This design was run with a modified .lib file in place of the original IHP SG13G2 PDK's. Gate delays, capacitances and power were changed (see the excerpt below), so these are not the results of the original IHP SG13G2. The PDK's .lef, .gds and wire RC files are unchanged.

$ cat config.mk
export PLATFORM = ihp-sg13g2
export DESIGN_NAME = updown_counter
export DESIGN_NICKNAME = d
export VERILOG_FILES = /design/src/rtl/updown_counter.sv
export SDC_FILE = /design/constraint.sdc
export NUM_CORES = 1
export LEC_CHECK = 0
export BUFFER_PORTS_ARGS = -buffer_cell sg13g2_buf_2
export CORE_UTILIZATION = 50
export CTS_BUF_LIST = sg13g2_buf_4
export DETAILED_ROUTE_END_ITERATION = 8
export LIB_FILES = /design/modified/sg13g2_stdcell_typ_1p20V_25C.lib
export PLACE_DENSITY = 0.78
export SKIP_LAST_GASP = 1
export SLEW_MARGIN = 5
export SYNTH_ARGS = -nofsm -noshare
export SYNTH_HDL_FRONTEND = slang
export SYNTH_SLANG_ARGS = --single-unit
$ cat constraint.sdc
create_clock -name clk -period 2.55 [get_ports clk]
set_input_delay 0.1275 -clock clk [delete_from_list [all_inputs] [get_ports clk]]
set_output_delay 0.1275 -clock clk [all_outputs]
set_load 0.03 [all_outputs]
$ cat src/rtl/updown_counter.sv
// Parameterised up/down counter with modulo or saturating bounds.
// It provides a terminal-count flag, a one-cycle event pulse and a sticky overflow flag.
module updown_counter #(
    parameter int unsigned     WIDTH    = 8,
    parameter longint unsigned MAX_VAL  = (64'd1 << WIDTH) - 64'd1,
    parameter bit              SATURATE = 1'b0
) (
    input  logic             clk,
    input  logic             rstn,
    input  logic             en,
    input  logic             up,
    input  logic [WIDTH-1:0] step,
    input  logic             clr,
    input  logic             load,
    input  logic [WIDTH-1:0] load_val,
    output logic [WIDTH-1:0] count_out,
    output logic             tc,
    output logic             wrap_pulse,
    output logic             ovf_sticky
);

    localparam int unsigned      W1    = WIDTH + 1;
    localparam logic [W1-1:0]    MAX_E = W1'(MAX_VAL);
    localparam logic [W1-1:0]    MOD_E = MAX_E + W1'(1);
    localparam logic [WIDTH-1:0] MAX_W = WIDTH'(MAX_VAL);

    logic [W1-1:0]    cnt_e;
    logic [W1-1:0]    step_e;
    logic [W1-1:0]    s_eff;
    logic [W1-1:0]    lv_e;
    logic [W1-1:0]    lv_eff;
    logic [W1-1:0]    sum_e;
    logic [W1-1:0]    diff_e;
    logic             ovf;
    logic             unf;
    logic [WIDTH-1:0] count_nxt;
    logic             wrap_nxt;
    logic             sticky_nxt;

    // Widened arithmetic so bound comparisons never see a truncated sum
    always_comb begin
        cnt_e  = {1'b0, count_out};
        step_e = {1'b0, step};
        lv_e   = {1'b0, load_val};
        s_eff  = (step_e > MAX_E) ? MAX_E : step_e;
        lv_eff = (lv_e > MAX_E) ? MAX_E : lv_e;
        sum_e  = cnt_e + s_eff;
        ovf    = (sum_e > MAX_E);
        unf    = (s_eff > cnt_e);
        diff_e = unf ? (cnt_e + MOD_E - s_eff) : (cnt_e - s_eff);
    end

    // Priority clr > load > en
    always_comb begin
        count_nxt  = count_out;
        wrap_nxt   = 1'b0;
        sticky_nxt = ovf_sticky;
        if (clr) begin
            count_nxt  = '0;
            sticky_nxt = 1'b0;
        end else if (load) begin
            count_nxt = WIDTH'(lv_eff);
        end else if (en) begin
            if (up) begin
                if (ovf) begin
                    wrap_nxt  = 1'b1;
                    count_nxt = SATURATE ? MAX_W : WIDTH'(sum_e - MOD_E);
                end else begin
                    count_nxt = WIDTH'(sum_e);
                end
            end else begin
                if (unf) begin
                    wrap_nxt  = 1'b1;
                    count_nxt = SATURATE ? '0 : WIDTH'(diff_e);
                end else begin
                    count_nxt = WIDTH'(diff_e);
                end
            end
            sticky_nxt = ovf_sticky | wrap_nxt;
        end
    end

    always_ff @(posedge clk) begin
        if (!rstn) begin
            count_out  <= '0;
            wrap_pulse <= 1'b0;
            ovf_sticky <= 1'b0;
        end else begin
            count_out  <= count_nxt;
            wrap_pulse <= wrap_nxt;
            ovf_sticky <= sticky_nxt;
        end
    end

    // Terminal count follows the live direction input with no register stage
    assign tc = up ? (count_out == MAX_W) : (count_out == '0);

endmodule

$ cat ihp-sg13g2_excerpts/config.mk
# Some lines of ihp-sg13g2/config.mk
# A value set with ?= is a default, which the design's own settings replace.
export DONT_USE_CELLS += \
sg13g2_lgcp_1 \
sg13g2_sighold \
sg13g2_slgcp_1 \
sg13g2_dfrbp_2
export MIN_ROUTING_LAYER    ?= Metal2
export MAX_ROUTING_LAYER    ?= Metal5
$ cat ihp-sg13g2_excerpts/tech.lef
# Some lines of ihp-sg13g2/lef/sg13g2_tech.lef
LAYER Metal2
  TYPE ROUTING ;
  DIRECTION VERTICAL ;
  PITCH 0.48 ;
  WIDTH 0.20 ;
END Metal2
LAYER Metal3
  TYPE ROUTING ;
  DIRECTION HORIZONTAL ;
  PITCH 0.42 ;
  WIDTH 0.20 ;
END Metal3
LAYER Metal4
  TYPE ROUTING ;
  DIRECTION VERTICAL ;
  PITCH 0.48 ;
  WIDTH 0.20 ;
END Metal4
LAYER Metal5
  TYPE ROUTING ;
  DIRECTION HORIZONTAL ;
  PITCH 0.42 ;
  WIDTH 0.20 ;
END Metal5
# Some lines of ihp-sg13g2/lef/sg13g2_stdcell.lef
SITE CoreSite
  CLASS CORE ;
  SIZE 0.48 BY 3.78 ;
END CoreSite
$ cat ihp-sg13g2_excerpts/setRC.tcl
# Some lines of ihp-sg13g2/setRC.tcl
# kohm/um and pF/um, for estimates until the routed wires are extracted.
set_layer_rc -layer Metal2 -resistance 2.53519E-03 -capacitance 1.69121E-04
set_layer_rc -layer Metal3 -resistance 1.54329E-03 -capacitance 1.82832E-04
set_layer_rc -layer Metal4 -resistance 6.31424E-04 -capacitance 1.66454E-04
set_layer_rc -layer Metal5 -resistance 6.84051E-04 -capacitance 8.57431E-05
set_wire_rc -signal -resistance 2.07259E-03 -capacitance 1.73072E-04
set_wire_rc -clock -resistance 2.48603E-03 -capacitance 1.44812E-04
$ cat ihp-sg13g2_excerpts/modified/cells.lib
/* modified .lib: these are not the original PDK's values */
/* An excerpt, not the whole library; the values are the modified ones that the flow read. Cells:
   for some kinds of gate, the type with the most instances after synthesis (run 1). Some cells of
   the worst setup path after layout (run 1) are included. Delay tables are given for some arcs of
   that path, cut to the rows and columns near its slews and loads. Of an arc's conditions, only
   those that set its delay on the path are kept. The other tables are samples, cut to their first
   index points. Other cells, attributes and tables are omitted. */
/* /design/modified/sg13g2_stdcell_typ_1p20V_25C.lib (modified) */
library (sg13g2_stdcell_typ_1p20V_25C) {
  delay_model : table_lookup;
  capacitive_load_unit (1,pf);
  leakage_power_unit : "1pW";
  time_unit : "1ns";
  voltage_unit : "1V";
  nom_voltage : 1.2;
  power_lut_template (POWER_7x7ds1) {
    variable_1 : input_transition_time;
    variable_2 : total_output_net_capacitance;
  }
  lu_table_template (TIMING_DELAY_7x7ds1) {
    variable_1 : input_net_transition;
    variable_2 : total_output_net_capacitance;
  }
  power_lut_template (passive_POWER_7x1ds1) {
    variable_1 : input_transition_time;
  }
  cell (sg13g2_a21oi_1) {
    area : 9.072;
    cell_leakage_power : 185.453;
    pin (Y) {
      direction : "output";
      function : "!((A1*A2)+B1)";
      max_capacitance : 0.3;
    }
    pin (A1) {
      direction : "input";
      capacitance : 0.00280295;
      rise_capacitance : 0.00277691;
      fall_capacitance : 0.00282899;
    }
    pin (A2) {
      direction : "input";
      capacitance : 0.00283603;
      rise_capacitance : 0.00287911;
      fall_capacitance : 0.00279294;
    }
    pin (B1) {
      direction : "input";
      capacitance : 0.00267681;
      rise_capacitance : 0.00274238;
      fall_capacitance : 0.00261124;
    }
  }
  cell (sg13g2_a221oi_1) {
    area : 14.5152;
    pin (Y) {
      direction : "output";
      function : "!((A1*A2)+(B1*B2)+C1)";
      max_capacitance : 0.3;
      timing () {
        related_pin : "A2";
        timing_sense : negative_unate;
        timing_type : combinational;
        when : "(A1 * B1 * !B2 * !C1)";
        cell_rise (TIMING_DELAY_7x7ds1) {
          index_1 ("0.0966, 0.174");
          index_2 ("0.001, 0.0234, 0.039");
          values ( \
            "0.18611, 0.437254, 0.60905", \
            "0.211812, 0.466527, 0.638598" \
          );
        }
      }
    }
    pin (A1) {
      direction : "input";
      capacitance : 0.00275889;
      rise_capacitance : 0.00273536;
      fall_capacitance : 0.00278242;
    }
    pin (A2) {
      direction : "input";
      capacitance : 0.0027923;
      rise_capacitance : 0.00283721;
      fall_capacitance : 0.0027474;
    }
    pin (B1) {
      direction : "input";
      capacitance : 0.00271981;
      rise_capacitance : 0.00271208;
      fall_capacitance : 0.00272755;
    }
    pin (B2) {
      direction : "input";
      capacitance : 0.00280915;
      rise_capacitance : 0.00286928;
      fall_capacitance : 0.00274902;
    }
    pin (C1) {
      direction : "input";
      capacitance : 0.00265599;
      rise_capacitance : 0.00272803;
      fall_capacitance : 0.00258394;
    }
  }
  cell (sg13g2_and2_1) {
    area : 9.072;
    cell_leakage_power : 216.048;
    pin (X) {
      direction : "output";
      function : "(A*B)";
      max_capacitance : 0.3;
      timing () {
        related_pin : "A";
        timing_sense : positive_unate;
        timing_type : combinational;
        cell_rise (TIMING_DELAY_7x7ds1) {
          index_1 ("0.0186, 0.0966, 0.174");
          index_2 ("0.001, 0.0234");
          values ( \
            "0.0510491, 0.104013", \
            "0.0758351, 0.129549", \
            "0.0921005, 0.14645" \
          );
        }
      }
    }
    pin (A) {
      direction : "input";
      capacitance : 0.00213575;
      rise_capacitance : 0.00213727;
      fall_capacitance : 0.00213422;
    }
    pin (B) {
      direction : "input";
      capacitance : 0.00213034;
      rise_capacitance : 0.00217518;
      fall_capacitance : 0.0020855;
    }
  }
  cell (sg13g2_buf_1) {
    area : 7.2576;
    cell_leakage_power : 147.825;
    pin (X) {
      direction : "output";
      function : "A";
      max_capacitance : 0.3;
      timing () {
        related_pin : "A";
        timing_sense : positive_unate;
        timing_type : combinational;
        cell_rise (TIMING_DELAY_7x7ds1) {
          index_1 ("0.0186, 0.0966");
          index_2 ("0.001, 0.0234");
          values ( \
            "0.055168, 0.128", \
            "0.0921015, 0.165643" \
          );
        }
      }
    }
    pin (A) {
      direction : "input";
      capacitance : 0.00244446;
      rise_capacitance : 0.00247615;
      fall_capacitance : 0.00241277;
    }
  }
  cell (sg13g2_dfrbpq_1) {
    area : 48.9888;
    cell_leakage_power : 755.564;
    pin (Q) {
      direction : "output";
      function : "IQ";
      max_capacitance : 0.3;
      timing () {
        related_pin : "CLK";
        timing_sense : non_unate;
        timing_type : rising_edge;
        cell_rise (TIMING_DELAY_7x7ds1) {
          index_1 ("0.0186, 0.0966");
          index_2 ("0.0234, 0.039");
          values ( \
            "0.190538, 0.22779", \
            "0.223344, 0.260695" \
          );
        }
      }
    }
    pin (CLK) {
      direction : "input";
      capacitance : 0.00218805;
      rise_capacitance : 0.00234579;
      fall_capacitance : 0.00200402;
      internal_power () {
        rise_power (passive_POWER_7x1ds1) {
          index_1 ("0.0186, 0.0966, 0.174");
          values ( \
            "0.0123724, 0.0119398, 0.0119693" \
          );
        }
      }
    }
    pin (D) {
      direction : "input";
      capacitance : 0.0011215;
      rise_capacitance : 0.00111353;
      fall_capacitance : 0.00112948;
    }
    pin (RESET_B) {
      direction : "input";
      capacitance : 0.00401846;
      rise_capacitance : 0.00402631;
      fall_capacitance : 0.00401192;
    }
    ff (IQ,IQN) {
      clear : "RESET_B'";
      clocked_on : "CLK";
      next_state : "D";
    }
  }
  cell (sg13g2_inv_1) {
    area : 5.4432;
    cell_leakage_power : 131.047;
    pin (Y) {
      direction : "output";
      function : "!(A)";
      max_capacitance : 0.3;
      timing () {
        related_pin : "A";
        timing_sense : negative_unate;
        timing_type : combinational;
        cell_fall (TIMING_DELAY_7x7ds1) {
          index_1 ("0.0186, 0.0966, 0.174, 0.3294");
          index_2 ("0.001, 0.0234");
          values ( \
            "0.0276385, 0.100286", \
            "0.055161, 0.163811", \
            "0.0700655, 0.211134", \
            "0.0889157, 0.281948" \
          );
        }
      }
    }
    pin (A) {
      direction : "input";
      capacitance : 0.00232263;
      rise_capacitance : 0.00236455;
      fall_capacitance : 0.00228073;
    }
  }
  cell (sg13g2_nand2_1) {
    area : 7.2576;
    cell_leakage_power : 88.5577;
    pin (Y) {
      direction : "output";
      function : "!(A*B)";
      max_capacitance : 0.3;
      timing () {
        related_pin : "A";
        timing_sense : negative_unate;
        timing_type : combinational;
        cell_rise (TIMING_DELAY_7x7ds1) {
          index_1 ("0.0186, 0.0966, 0.174");
          index_2 ("0.001, 0.0234");
          values ( \
            "0.020219, 0.0773057", \
            "0.038898, 0.115267", \
            "0.0482196, 0.145344" \
          );
        }
      }
      internal_power () {
        related_pin : "B";
        rise_power (POWER_7x7ds1) {
          index_1 ("0.0186, 0.0966, 0.174");
          index_2 ("0.001, 0.0234, 0.039");
          values ( \
            "0.00172634, 0.00185691, 0.00183506", \
            "0.00159133, 0.00173643, 0.00174103", \
            "0.00169429, 0.00168186, 0.0017147" \
          );
        }
      }
    }
    pin (A) {
      direction : "input";
      capacitance : 0.00297251;
      rise_capacitance : 0.00301547;
      fall_capacitance : 0.00292955;
    }
    pin (B) {
      direction : "input";
      capacitance : 0.00306746;
      rise_capacitance : 0.00318891;
      fall_capacitance : 0.00294601;
    }
  }
  cell (sg13g2_nor2_1) {
    area : 7.2576;
    cell_leakage_power : 128.531;
    pin (Y) {
      direction : "output";
      function : "!(A+B)";
      max_capacitance : 0.3;
    }
    pin (A) {
      direction : "input";
      capacitance : 0.00325353;
      rise_capacitance : 0.00322303;
      fall_capacitance : 0.00328402;
    }
    pin (B) {
      direction : "input";
      capacitance : 0.00312339;
      rise_capacitance : 0.00320226;
      fall_capacitance : 0.00304451;
    }
  }
  cell (sg13g2_nor3_1) {
    area : 9.072;
    pin (Y) {
      direction : "output";
      function : "!(A+B+C)";
      max_capacitance : 0.3;
      timing () {
        related_pin : "B";
        timing_sense : negative_unate;
        timing_type : combinational;
        cell_fall (TIMING_DELAY_7x7ds1) {
          index_1 ("0.0966, 0.174");
          index_2 ("0.001, 0.0234, 0.039");
          values ( \
            "0.0744106, 0.165376, 0.213357", \
            "0.0956572, 0.212665, 0.268863" \
          );
        }
      }
    }
    pin (A) {
      direction : "input";
      capacitance : 0.00322175;
      rise_capacitance : 0.00317804;
      fall_capacitance : 0.00326545;
    }
    pin (B) {
      direction : "input";
      capacitance : 0.00323382;
      rise_capacitance : 0.00322354;
      fall_capacitance : 0.00324411;
    }
    pin (C) {
      direction : "input";
      capacitance : 0.00310167;
      rise_capacitance : 0.00318451;
      fall_capacitance : 0.00301883;
    }
  }
  cell (sg13g2_o21ai_1) {
    area : 9.072;
    cell_leakage_power : 148.169;
    pin (Y) {
      direction : "output";
      function : "!((A1+A2)*B1)";
      max_capacitance : 0.3;
      timing () {
        related_pin : "A1";
        timing_sense : negative_unate;
        timing_type : combinational;
        cell_fall (TIMING_DELAY_7x7ds1) {
          index_1 ("0.3294, 0.6408");
          index_2 ("0.001, 0.0234");
          values ( \
            "0.0858319, 0.196003", \
            "0.105946, 0.252913" \
          );
        }
      }
      internal_power () {
        related_pin : "B1";
        rise_power (POWER_7x7ds1) {
          index_1 ("0.0186, 0.0966");
          index_2 ("0.001, 0.0234, 0.039");
          values ( \
            "0.00222672, 0.00290197, 0.00289195", \
            "0.00202507, 0.00259164, 0.00264287" \
          );
        }
      }
    }
    pin (A1) {
      direction : "input";
      capacitance : 0.00380985;
      rise_capacitance : 0.00391452;
      fall_capacitance : 0.00370518;
    }
    pin (A2) {
      direction : "input";
      capacitance : 0.00377488;
      rise_capacitance : 0.00398612;
      fall_capacitance : 0.00356364;
    }
    pin (B1) {
      direction : "input";
      capacitance : 0.00362688;
      rise_capacitance : 0.00372857;
      fall_capacitance : 0.00352519;
    }
  }
  cell (sg13g2_or2_1) {
    area : 9.072;
    cell_leakage_power : 207.96;
    pin (X) {
      direction : "output";
      function : "(A+B)";
      max_capacitance : 0.3;
      timing () {
        related_pin : "A";
        timing_sense : positive_unate;
        timing_type : combinational;
        cell_rise (TIMING_DELAY_7x7ds1) {
          index_1 ("0.0186, 0.0966");
          index_2 ("0.001, 0.0234, 0.039");
          values ( \
            "0.0569304, 0.123564, 0.167432", \
            "0.0944657, 0.161628, 0.205549" \
          );
        }
      }
    }
    pin (A) {
      direction : "input";
      capacitance : 0.00246875;
      rise_capacitance : 0.0024593;
      fall_capacitance : 0.00247819;
    }
    pin (B) {
      direction : "input";
      capacitance : 0.00229712;
      rise_capacitance : 0.00234896;
      fall_capacitance : 0.00224527;
    }
  }
  cell (sg13g2_tiehi) {
    area : 7.2576;
    cell_leakage_power : 117.294;
    pin (L_HI) {
      direction : "output";
      function : "1";
    }
  }
  cell (sg13g2_xnor2_1) {
    area : 14.5152;
    cell_leakage_power : 381.743;
    pin (Y) {
      direction : "output";
      function : "!(A^B)";
      max_capacitance : 0.3;
    }
    pin (A) {
      direction : "input";
      capacitance : 0.00601532;
      rise_capacitance : 0.00605083;
      fall_capacitance : 0.0059798;
    }
    pin (B) {
      direction : "input";
      capacitance : 0.00544449;
      rise_capacitance : 0.00546728;
      fall_capacitance : 0.0054217;
    }
  }
  cell (sg13g2_xor2_1) {
    area : 14.5152;
    pin (X) {
      direction : "output";
      function : "(A^B)";
      max_capacitance : 0.3;
      timing () {
        related_pin : "B";
        timing_sense : non_unate;
        timing_type : combinational;
        cell_rise (TIMING_DELAY_7x7ds1) {
          index_1 ("0.0186, 0.0966, 0.174");
          index_2 ("0.001, 0.0234");
          values ( \
            "0.057438, 0.208753", \
            "0.0874473, 0.24544", \
            "0.104613, 0.276384" \
          );
        }
      }
    }
    pin (A) {
      direction : "input";
      capacitance : 0.00614744;
      rise_capacitance : 0.00622061;
      fall_capacitance : 0.00607426;
    }
    pin (B) {
      direction : "input";
      capacitance : 0.0054951;
      rise_capacitance : 0.00558194;
      fall_capacitance : 0.00540826;
    }
  }
}
The following results are with the modified .lib, not the original.
After elaboration in Yosys (flattened, before gate mapping) --
Cells that the tools add are included. W data, S select, Z words.
Storage, ports and cells: output and inout port bits 11, input bits 22, register bits after elaboration 10
Operators by class: eq/ne operators 1, bitwise gates (word level) 4, reduce and logical (&&, ||, !) cells 5, $lt $le $gt $ge 2, add/subtract/negate cells 5, muxes and demuxes 12
Operators with widths (number):
- $mux W8 | 5
- $sub A8 B8 Y8 | 2
- $add A8 B8 Y9 | 1
- $gt A9 B8 Y1 const B | 1
- $add A8 B1 Y8 const B | 1
- $eq A8 B8 Y1 const B | 1
- $gt A8 B8 Y1 | 1
- $logic_not A8 Y1 | 1
- $sub A8 B1 Y8 const B | 1
- $mux W1 | 7
- $reduce_or A4 Y1 | 1
- $not A1 Y1 | 3
- $reduce_and A2 Y1 | 1
- $reduce_bool A2 Y1 | 1
- $reduce_or A2 Y1 | 1
- $or A1 B1 Y1 | 1

Longest topological paths before layout --
Gate-level depths: netlist (run 1).
word-level depth 8, gate-level depth with buffers 9

Worst setup path after synthesis (run 1) --
Ideal clock, no wire load.
path kind register to register, from register count_out[1], to register ovf_sticky, arrival time 1.505 ns, cell stages (with the launch flop) 10, setup slack 0.942 ns, data required time 2.447 ns, path buffers 1, path through dfrbpq_1 -> buf_8 -> a22oi_1 -> o21ai_1 -> a21oi_2 -> a221oi_1 -> a22oi_1 -> nor4_2 -> or4_1 -> a21o_1
On the way: word-level cells in the longest chain between the ends 8, elaborated cells on any way between the ends 10, classes of those cells 1 x add/sub; 2 x order compare; 6 x mux; 1 x bitwise
Ends and longest elaborated chain:
- start: declaration | line 16 | output logic [WIDTH-1:0] count_out,
- start signal: assignment | line 89 | count_out <= count_nxt;
- $add A8 B8 Y9 | line 47 | sum_e = cnt_e + s_eff;
- $gt A9 B8 Y1 | line 48 | ovf = (sum_e > MAX_E);
- $mux W1 | line 65 | if (ovf) begin
- $mux W1 * | line 64 | if (up) begin
- $mux W1 * | line 63 | end else if (en) begin
- $mux W1 * | line 61 | end else if (load) begin
- $mux W1 * | line 58 | if (clr) begin
- $or A1 B1 Y1 * | line 79 | sticky_nxt = ovf_sticky | wrap_nxt;
- end signal: assignment | line 91 | ovf_sticky <= sticky_nxt;
- end: declaration | line 19 | output logic ovf_sticky
Every way passes the cells marked *; elsewhere a longest branch is shown, timed or not. The select of a mux whose other input is x is not followed. A chain may end at the register's enable or synchronous reset.

Worst setup path after layout (run 1) --
from register count_out[2], to register count_out[5]
On the way: word-level cells in the longest chain between the ends 6, elaborated cells on any way between the ends 12, classes of those cells 5 x add/sub; 2 x order compare; 5 x mux
Ends and longest elaborated chain:
- $add A8 B1 Y8 or $add A8 B8 Y9 (tied branches) | line 50, 47
- $sub A8 B8 Y8, or another cell as far along | line 50 | diff_e = unf ? (cnt_e + MOD_E - s_eff) : (cnt_e - s_eff);
- $mux W8 (on tied branches) | line 50, 65
- $mux W8 * | line 64
- $mux W8 * | line 63
- $mux W8 * | line 61
Marked as above.

Cells and area after synthesis (run 1), for the excerpt's cell types --
Cells by type:
- nand2_1 | number 19, total area 137.9 um2
- o21ai_1 | number 14, total area 127.0 um2
- a21oi_1 | number 13, total area 117.9 um2
- nor2_1 | number 11, total area 79.8 um2
- dfrbpq_1 | number 10, total area 489.9 um2
- inv_1 | number 10, total area 54.4 um2
- xnor2_1 | number 8, total area 116.1 um2
- a221oi_1 | number 7, total area 101.6 um2
- nor3_1 | number 7, total area 63.5 um2
- and2_1 | number 5, total area 45.4 um2
- buf_1 | number 5, total area 36.3 um2
- xor2_1 | number 4, total area 58.1 um2
- or2_1 | number 4, total area 36.3 um2
- tiehi | number 1, total area 7.3 um2
- other types (15) | number 50, total area 584.1 um2
- all cells | number 168, total area 2055.6 um2

Worst setup path after layout (run 1), arc by arc --
Extracted parasitics: loads include the wires, and delays are computed at the effective capacitance, not at the whole load.
Launch: path kind register to register, clock arrival at the launching flip-flop 0.1817 ns
Arc by arc:
- dfrbpq_1 | arc CLK -> Q, edges rise -> rise, input wire delay 0.0000 ns, input slew 0.0397 ns, output load 0.0335 pF, arc delay 0.2234 ns, arrival at the output 0.4051 ns
- inv_1 | arc A -> Y, edges rise -> fall, input wire delay 0.0003 ns, input slew 0.1214 ns, output load 0.0041 pF, arc delay 0.0765 ns, arrival at the output 0.4819 ns
- a221oi_1 | arc A1 -> Y, edges fall -> rise, input wire delay 0.0000 ns, input slew 0.0511 ns, output load 0.0220 pF, arc delay 0.3845 ns, arrival at the output 0.8664 ns
- o21ai_1 | arc A1 -> Y, edges rise -> fall, input wire delay 0.0004 ns, input slew 0.4116 ns, output load 0.0117 pF, arc delay 0.1484 ns, arrival at the output 1.0152 ns
- a221oi_1 | arc A2 -> Y, edges fall -> rise, input wire delay 0.0001 ns, input slew 0.1010 ns, output load 0.0055 pF, arc delay 0.2380 ns, arrival at the output 1.2532 ns
- nor3_1 | arc B -> Y, edges rise -> fall, input wire delay 0.0001 ns, input slew 0.1700 ns, output load 0.0087 pF, arc delay 0.1345 ns, arrival at the output 1.3878 ns
- xor2_1 | arc B -> X, edges fall -> rise, input wire delay 0.0001 ns, input slew 0.0896 ns, output load 0.0126 pF, arc delay 0.1662 ns, arrival at the output 1.5542 ns
- a21oi_1 | arc A2 -> Y, edges rise -> fall, input wire delay 0.0002 ns, input slew 0.1535 ns, output load 0.0043 pF, arc delay 0.1287 ns, arrival at the output 1.6831 ns
- nor3_1 | arc A -> Y, edges fall -> rise, input wire delay 0.0000 ns, input slew 0.0908 ns, output load 0.0034 pF, arc delay 0.1636 ns, arrival at the output 1.8467 ns
End of the path: arrival time 1.8468 ns, data required time 2.6102 ns, setup slack 0.7634 ns

The following results are with the modified .lib, not the original.
==> results of run 1 <==
## per-layer routing
metal / up-vias / track usage, % / wire, um
Metal1: 692 / - / -
Metal2: 553 / 17.53 / 2326
Metal3: 40 / 10.12 / 1928
Metal4: 2 / 0.2541 / 190
Metal5: - / 0 / 10
## cells in the final DEF, fill, tap and decap left out, types with 5 or more instances in the layout
cell type	n
a21oi_1	13
a221oi_1	7
and2_1	5
buf_1	11
buf_2	32
dfrbpq_1	10
inv_1	10
nand2_1	19
nand2b_1	6
nand3_1	10
nor2_1	11
nor2b_1	5
nor3_1	7
o21ai_1	14
tiehi	10
xnor2_1	8
## final cells by class
class / count / share of cell area, %
clock buffer: 3 / 1.776
sequential: 10 / 19.99
multi-input combinational: 140 / 57.96
inverter: 10 / 2.221
timing repair buffer: 43 / 15.10
tie: 10 / 2.961
## how the worst min path moves through the flow
stage | start | to | slack [ps] | cells after the start
after floorplan | load_val[2] | count_out[2] | 230 | 2
after global placement | ovf_sticky | ovf_sticky | 290 | 1
after detailed placement | ovf_sticky | ovf_sticky | 300 | 1
after CTS | load_val[2] | count_out[2] | 120 | 3
after global routing | load_val[2] | count_out[2] | 120 | 3
final | load_val[2] | count_out[2] | 120 | 3
## cell families (layout without fill, tap and decap cells)
logic type / after synthesis / in the layout / share of synthesized area [%]
simple gates: 85 / 85 / 38.48
compound gates: 43 / 43 / 22.15
xor+xnor: 12 / 12 / 8.474
other cells: 1 / 10 / 0.3531
buf+inv: 17 / 56 / 6.708
flops: 10 / 10 / 23.83
## sequential cells by signal, summed over array words and instances, names as in the netlist
name        flops
wrap_pulse      1
count_out       8
ovf_sticky      1
## worst min-delay path, delay by kind of cell
family / cells / cell delay [ps]
and+or+nand+nor: 1 / 30
AOI/OAI and AO/OA: 1 / 60
buffers and inverters: 1 / 60
## report_power, final
| group | internal (mW) | total (mW) | switching [mW] |
|---|---|---|---|
| clock network | 0.0353 | 0.0651 | 0.0297 |
| logic | 0.0419 | 0.109 | 0.0672 |
| registers | 0.247 | 0.253 | 0.00598 |
| total | 0.324 | 0.427 | 0.103 |
==> flow_summary.ini, run 1 <==
[sta]
drv_fanout = 0
period_minus_slack_ps = 1787
setup_viol = 0
slew_viol_final = 0
fmax_mhz = 559.7
final.setup_skew_ps = 1.734
hold_slack_ps = 122.9
finalCritPeriodShare_pct = 70.06
final-hold-violation-count = 0
fin_ws_ps = 763.4
rsz0062_at_grt = false
fin_tns_setup_ps = 0
worst_slew_margin_rel_pct = 83.58
tightest_slew_ps = 411.6

[global_route]
grt_max_degree = 9
grt_remaining_overflow = 0
grt_use_total_pct = 6.741
antenna_found_initial = 0
first_global_vias = 1315
grt_pass1_wl_mm = 7.466

[pwr]
power.leakage_nw = 179.6
pwr_density_cell_nw_per_um2 = 174.3
power.total_uw = 427.4
irDropWorstVdd_v = 0.002761

[yosys]
ys_ff_latch = 10
synth_cell_types = 29
ys.flop_type = dfrbpq_1
ys_warn_count = 1
seq_area_frac_synth_pct = 23.83
synth_top_cells_by_count = nand2_1 (19), o21ai_1 (14), a21oi_1 (13)
netlist_instances = 168
yosysTopAreaCell = dfrbpq_1
yosysMostFrequentCell = nand2_1
syn_area_per_cell_um2 = 12.24
netlist_area_um2 = 2056
synth_area_leaders = dfrbpq_1 (24%), nand2_1 (6.7%), o21ai_1 (6.2%)
yosys.area.top_type_share_pct = 23.83

[min_path]
hold_class = input pin to flop

[worst_setup_path]
worst-r2r-cell-count = 8
r2r-start = count_out[2]
path_depth = 8
ff2ff_setup_slack_ps = 760
cp-start-kind = flop
end_kind = flop
path_cells = inv_1 -> a221oi_1 -> o21ai_1 -> a221oi_1 -> nor3_1 -> xor2_1 -> a21oi_1 -> nor3_1
cp_slowest_cell = a221oi_1
cp_slowest_stage_delay_ps = 380
critPathBufInv = 1
critPathTopFamily = compound AO/OA/AOI/OAI gates
crit_arrival_ps = 1850
crit_start = count_out[2]
crit_path_end = count_out[5]
cp.required_ps = 2610
r2r-end = count_out[5]
critPathKind = flop to flop
cp_max_fo = 8

[clock_tree]
ctsHoldBuffers = 0
htreeDepth = 1
cts_buffers = 3
cts_sinks = 10
clkTransAtPathRegs_ps = 40
cts-root-buf = buf_4
clock_latency_ps = 180
cts_tree = done
cts_buffer_depth = 2
cts_setup_buffers = 0
cts_resized = 0

[status]
status = finished, final reports clean

[floorplanning]
die-area_um2 = 9825
die_height_um = 99.12
core-area_um2 = 3861
n_tap_cell = 0
die_x_um = 99.12
row_count = 16
ioPinCount = 33
initial_utilization_pct = 53.24

[layout]
layout-drive-gt1-share_pct = 17.13
nFillCells = 220
nets = 240
antennaDiodeCount = 0
instances_no_fill = 216
regArea_um2 = 489.9
area_growth_pct = 19.24
design_area_um2 = 2451
multiInputGateArea_um2 = 1421
fin_util_pct = 63.49

[route]
drt_iter0_drc = 101
wl_per_cell_um = 20.63
final_antenna_net_count = 0
viasPerCell = 5.958
dr.pass1.iters = 4
num_vias = 1287
drc = 0
wl_mm = 4.456

[placement]
pre_cts_ws_ps = 758.7
place_hpwl_mm = 3.698
place_area_um2 = 2408
routabilityCongestion = 0.5053
post-place-cells = 213
io_buffers = 32

[run]
drv_cap = 0
Power figures use the tool's default switching activity.
==> inputs of run 2 (changes only) <==
- PLACE_DENSITY: 0.78 -> 0.81
- clock period: 2.55 -> 1.5 ns (I/O delays scaled with it)
The following results are with the modified .lib, not the original.
==> flow_summary.ini, run 2 (synthesis gave the netlist of run 1 again) <==
[worst_setup_path]
ff2ff_setup_slack_ps = -2
cp_slowest_stage_delay_ps = 180
crit_arrival_ps = 1590
r2r-end = count_out[5]
r2r-start = count_out[1]
end_kind = flop
worst-r2r-cell-count = 10
cp_max_fo = 5
critPathKind = flop to flop
cp-start-kind = flop
cp.required_ps = 1590
cp_slowest_cell = dfrbpq_2
cpMostUsedCell = buf_1
path_cells = a22oi_1 -> o21ai_1 -> buf_1 -> a21o_1 -> a221oi_1 -> nor3_2 -> xor2_1 -> buf_1 -> and4_1 -> nor3_1

[pwr]
p_clk_share_pct = 16.1
p_sw_share_pct = 25.35
power.leakage_nw = 156.8
cellInternalPower_uw = 565.2
power.total_uw = 757.3
switching_power_uw = 191.9
pwr_density_cell_nw_per_um2 = 286.6
power_frac_comb_pct = 27.0
irDropWorstVdd_v = 0.003289
seq_power_share_pct = 56.9

[clock_tree]
clkTransAtPathRegs_ps = 50
htreeDepth = 1
clock_latency_ps = 190
cts-root-buf = buf_4
cts_buffer_depth = 2
cts_tree = done
cts_sinks = 10
cts_buffers = 3

[layout]
area_growth_pct = 28.51
final_common_cell = buf_2
design_area_um2 = 2642
largest_reg_flops = 8
top_register = count_out
largestRegisters = count_out (8), ovf_sticky (1), wrap_pulse (1)
instances_no_fill = 236
fin_util_pct = 68.42
antennaDiodeCount = 0
final_cell_mix = buf_2 (36), buf_1 (26), nand2_1 (18)
layout-drive-gt1-share_pct = 20.76
nets = 259

[route]
wl_metal2_mm = 2.569
wl_metal3_mm = 2.116
wl_per_cell_um = 20.30
highest_layer = Metal4
drt_iter0_drc = 112
viasPerCell = 5.970
wl_metal4_um = 105
num_vias = 1409
final_antenna_net_count = 0
wl_mm = 4.791
drc = 0
dr.pass1.iters = 4

[sta]
fmax_mhz = 665.7
slew_viol_final = 0
setup_viol = 1
fin_tns_setup_ps = -2.136
worst_slew_margin_rel_pct = 91.17
fin_ws_ps = -2.136
period_minus_slack_ps = 1502
tightest_slew_ps = 221.4
final.setup_skew_ps = 5.682
final-hold-violation-count = 0
drv_fanout = 0
rsz0062_at_grt = true
finalCritPeriodShare_pct = 100.1
hold_slack_ps = 67.74

[floorplanning]
die-area_um2 = 9825
core-area_um2 = 3861
n_tap_cell = 0
die_height_um = 99.12
die_x_um = 99.12
ioPinCount = 33
initial_utilization_pct = 53.24
row_count = 16

[global_route]
grt_remaining_overflow = 0
grt_use_total_pct = 6.818
first_global_vias = 1369
antenna_found_initial = 0
grt_max_degree = 9
grt_pass1_wl_mm = 7.639

[placement]
post-place-cells = 228
pre_cts_ws_ps = -36.07
io_buffers = 32
routabilityCongestion = 0.5122
place_area_um2 = 2527
place_hpwl_mm = 3.811

[min_path]
hold_class = input pin to flop
min_path_cells = 3
min_to = count_out[2]
hold_start = load_val[2]

[status]
violations = setup timing
status = finished, violations left

[run]
drv_cap = 0
## run 2: cell type report
| cell class | count | area, um2 |
|---|---|---|
| fillers | 217 | 1219 |
| flip-flops and latches | 10 | 495.3 |
| tie cells | 10 | 72.58 |
| clock inverters | 1 | 5.443 |
| multi-input cells | 140 | 1455 |
| repair buffers | 62 | 515.3 |
| clock buffers | 3 | 43.55 |
| inverters | 10 | 54.43 |
## run 2: power groups by stage
stage          clock (mW)  sequential, mW  combinational (mW)
2_1_floorplan           0           0.446               0.114
3_3_place_gp            0           0.435               0.188
3_5_place_dp            0           0.436               0.191
4_1_cts             0.122           0.431               0.195
5_1_grt             0.134           0.432               0.226
6_report            0.122           0.431               0.204
## run 2: worst max-delay path by stage
stage	end	slack (ps)	cells past startpoint	start
after floorplan	count_out[5]	-6	9	count_out[1]
after global placement	count_out[7]	-20	11	step[1]
after detailed placement	count_out[4]	-40	10	step[1]
after CTS	count_out[5]	3	9	count_out[1]
after global routing	count_out[5]	-140	10	count_out[1]
final	count_out[5]	-2	10	count_out[1]
## run 2: routing by layer
| metal | global-route usage [%] | vias up |
|---|---|---|
| Metal5 | 0 | - |
| Metal2 | 16.82 | 646 |
| Metal1 | - | 737 |
| Metal3 | 11.12 | 26 |
| Metal4 | 0 | 0 |
## run 2: critical path, delay by kind of cell (launching register included)
kind                      cells  cell delay [ps]
AOI/OAI and AO/OA             4              470
and+or+nand+nor               3              350
buffers and inverters         2              230
DFF                           1              180
xor gates and xnor gates      1              180
## run 2: what timing repair did
item | in CTS | in global routing
hold buffers | 0 | 0
pin swaps | 2 | 10
gates resized for setup | 1 | 5
setup endpoints to repair | 2 | 6
setup buffers | 1 | 3
==> inputs of run 3 (changes only) <==
- ABC_AREA: default -> 1
- CORE_AREA: default -> 18 18 81 84
- CORE_UTILIZATION: 50 -> default
- DIE_AREA: default -> 0 0 99 102
- PLACE_DENSITY: 0.81 -> 0.78
The following results are with the modified .lib, not the original.
==> flow_summary.ini, run 3 <==
[yosys]
yosysMostFrequentCell = nand2_1
yosys.area.top_type_share_pct = 26.71
ys_warn_count = 1
synth_compound_area_share_pct = 13.14
yosysTopAreaCell = dfrbpq_1
synth_comb_area_leader = simple AND/OR/NAND/NOR gates
ys_ff_latch = 10
synth_cell_types = 26
synth_top_cells_by_count = nand2_1 (35), nand2_2 (16), nand3_1 (15)
netlist_area_um2 = 1834
seq_area_frac_synth_pct = 26.71
muxShareOfSynthArea_pct = 0
netlist_instances = 160
synth_area_leaders = dfrbpq_1 (27%), nand2_1 (14%), nand2_2 (9.5%)
synth_xor_area_share_pct = 3.957
ys.flop_type = dfrbpq_1
synth-simple-area-share_pct = 47.39
syn_area_per_cell_um2 = 11.46

[pwr]
pwr_density_cell_nw_per_um2 = 311.4
irDropWorstVdd_v = 0.004236
power.total_uw = 693.2
power.leakage_nw = 221.2

[global_route]
antenna_found_initial = 0
grt_pass1_wl_mm = 6.379
grt_remaining_overflow = 0
grt_use_total_pct = 5.517
grt_max_degree = 9
first_global_vias = 1166

[route]
wl_metal3_mm = 1.620
drc = 0
wl_mm = 3.885
final_antenna_net_count = 0
viasPerCell = 5.385
drt_iter0_drc = 35
wl_metal2_mm = 2.216
wl_metal4_um = 46
wl_per_cell_um = 18.95
num_vias = 1104
dr.pass1.iters = 4

[layout]
nFillCells = 261
nets = 229
layout-drive-gt1-share_pct = 31.71
final_common_cell = nand2_1
final_cell_mix = nand2_1 (35), buf_2 (32), nand2_2 (16)
largest_reg_flops = 8
area_growth_pct = 21.37
top_register = count_out
antennaDiodeCount = 0
largestRegisters = count_out (8), ovf_sticky (1), wrap_pulse (1)

[clock_tree]
cts_setup_buffers = 0
htreeDepth = 1
cts_resized = 0
ctsHoldBuffers = 0
cts_buffers = 3
cts-root-buf = buf_4
cts_tree = done
clkTransAtPathRegs_ps = 40
cts_buffer_depth = 2
cts_sinks = 10
clock_latency_ps = 180

[floorplanning]
die-area_um2 = 10100
die_height_um = 102
initial_utilization_pct = 45.75
n_tap_cell = 0
ioPinCount = 33
die_x_um = 99
core-area_um2 = 4010
row_count = 17

[placement]
place_hpwl_mm = 3.388
routabilityCongestion = 0.4961
io_buffers = 32

[status]
status = finished, final reports clean

[sta]
final.setup_skew_ps = 1.881
tightest_slew_ps = 387.1
rsz0062_at_grt = false
slew_viol_final = 0
drv_fanout = 0
worst_slew_margin_rel_pct = 84.56
final-hold-violation-count = 0
setup_viol = 0
period_minus_slack_ps = 1203
fin_tns_setup_ps = 0
finalCritPeriodShare_pct = 80.19
fmax_mhz = 831.4

[run]
drv_cap = 0

[worst_setup_path]
path_cells = nand2_1 -> nand2_1 -> and2_2 -> nand2_2 -> nand3_1 -> nand3_1 -> nand3_1 -> nand3_1 -> nand2b_1 -> and2_1 -> nand2_2 -> nand2_2 -> nand2_2 -> and2_1
cp_slowest_cell = dfrbpq_1
cp_slowest_stage_delay_ps = 240
cp-start-kind = flop
cp.required_ps = 1590
cp_max_fo = 8
end_kind = flop
critPathKind = flop to flop
crit_arrival_ps = 1290

[min_path]
hold_class = input pin to flop
==> run 3: cell families (layout without fill, tap and decap cells) <==
| group | after synthesis | after routing |
|---|---|---|
| AO/OA/AOI/OAI | 25 | 25 |
| XOR/XNOR | 5 | 5 |
| buffers and inverters | 20 | 56 |
| flip-flops | 10 | 10 |
| other | 1 | 10 |
| AND/OR/NAND/NOR | 99 | 99 |
==> run 3: final timing paths <==
path | from | end | slack [ps] | cells past startpoint
hold / removal | clr | count_out[6] | 100 | 3
setup reg to reg | count_out[0] | ovf_sticky | 300 | 14
setup / recovery | count_out[0] | ovf_sticky | 300 | 14
hold reg to reg | ovf_sticky | ovf_sticky | 330 | 3
==> run 3: area by class of cell <==
class	instances	area, um2	share of cell area [%]
Multi-Input combinational cell	129	1183	53.14
Sequential cell	10	489.9	22.00
Timing Repair Buffer	35	312.1	14.02
Inverter	18	125.2	5.623
Tie cell	10	72.58	3.260
Clock buffer	3	43.55	1.956
==> run 3: report_power, final <==
| group | switching [mW] | internal (mW) |
|---|---|---|
| Sequential | 0.00928 | 0.418 |
| Combinational | 0.0965 | 0.0590 |
| Clock | 0.0506 | 0.0599 |
==> run 3: per-stage QoR <==
stage               area (um2)  setup slack (ps)  hold slack (ps)  util (%)  std cells
finish                    2226             297.2            103.9     55.52        205
global route              2226             183.3            120.3     55.52        205
CTS                       2226             303.5            105.9     55.52        205
detailed placement        2183             317.2            299.2     54.43        202
global placement          2183             343.9            296.8     54.43        202
floorplan                 1900             364.0            204.3         -        169
==> run 3: routing by layer <==
layer / part of all wire [%] / vias to the layer above / global-route usage [%]
Metal5: 0.051 / - / 0
Metal4: 1.2 / 2 / 0
Metal3: 42 / 19 / 8.696
Metal2: 57 / 475 / 13.87
Metal1: - / 608 / -
==> run 3: worst max-delay path, delay by kind of cell, from the launching register on <==
| family | cells | cell delay [ps] |
|---|---|---|
| flip-flops | 1 | 240 |
| AND/OR/NAND/NOR | 14 | 870 |
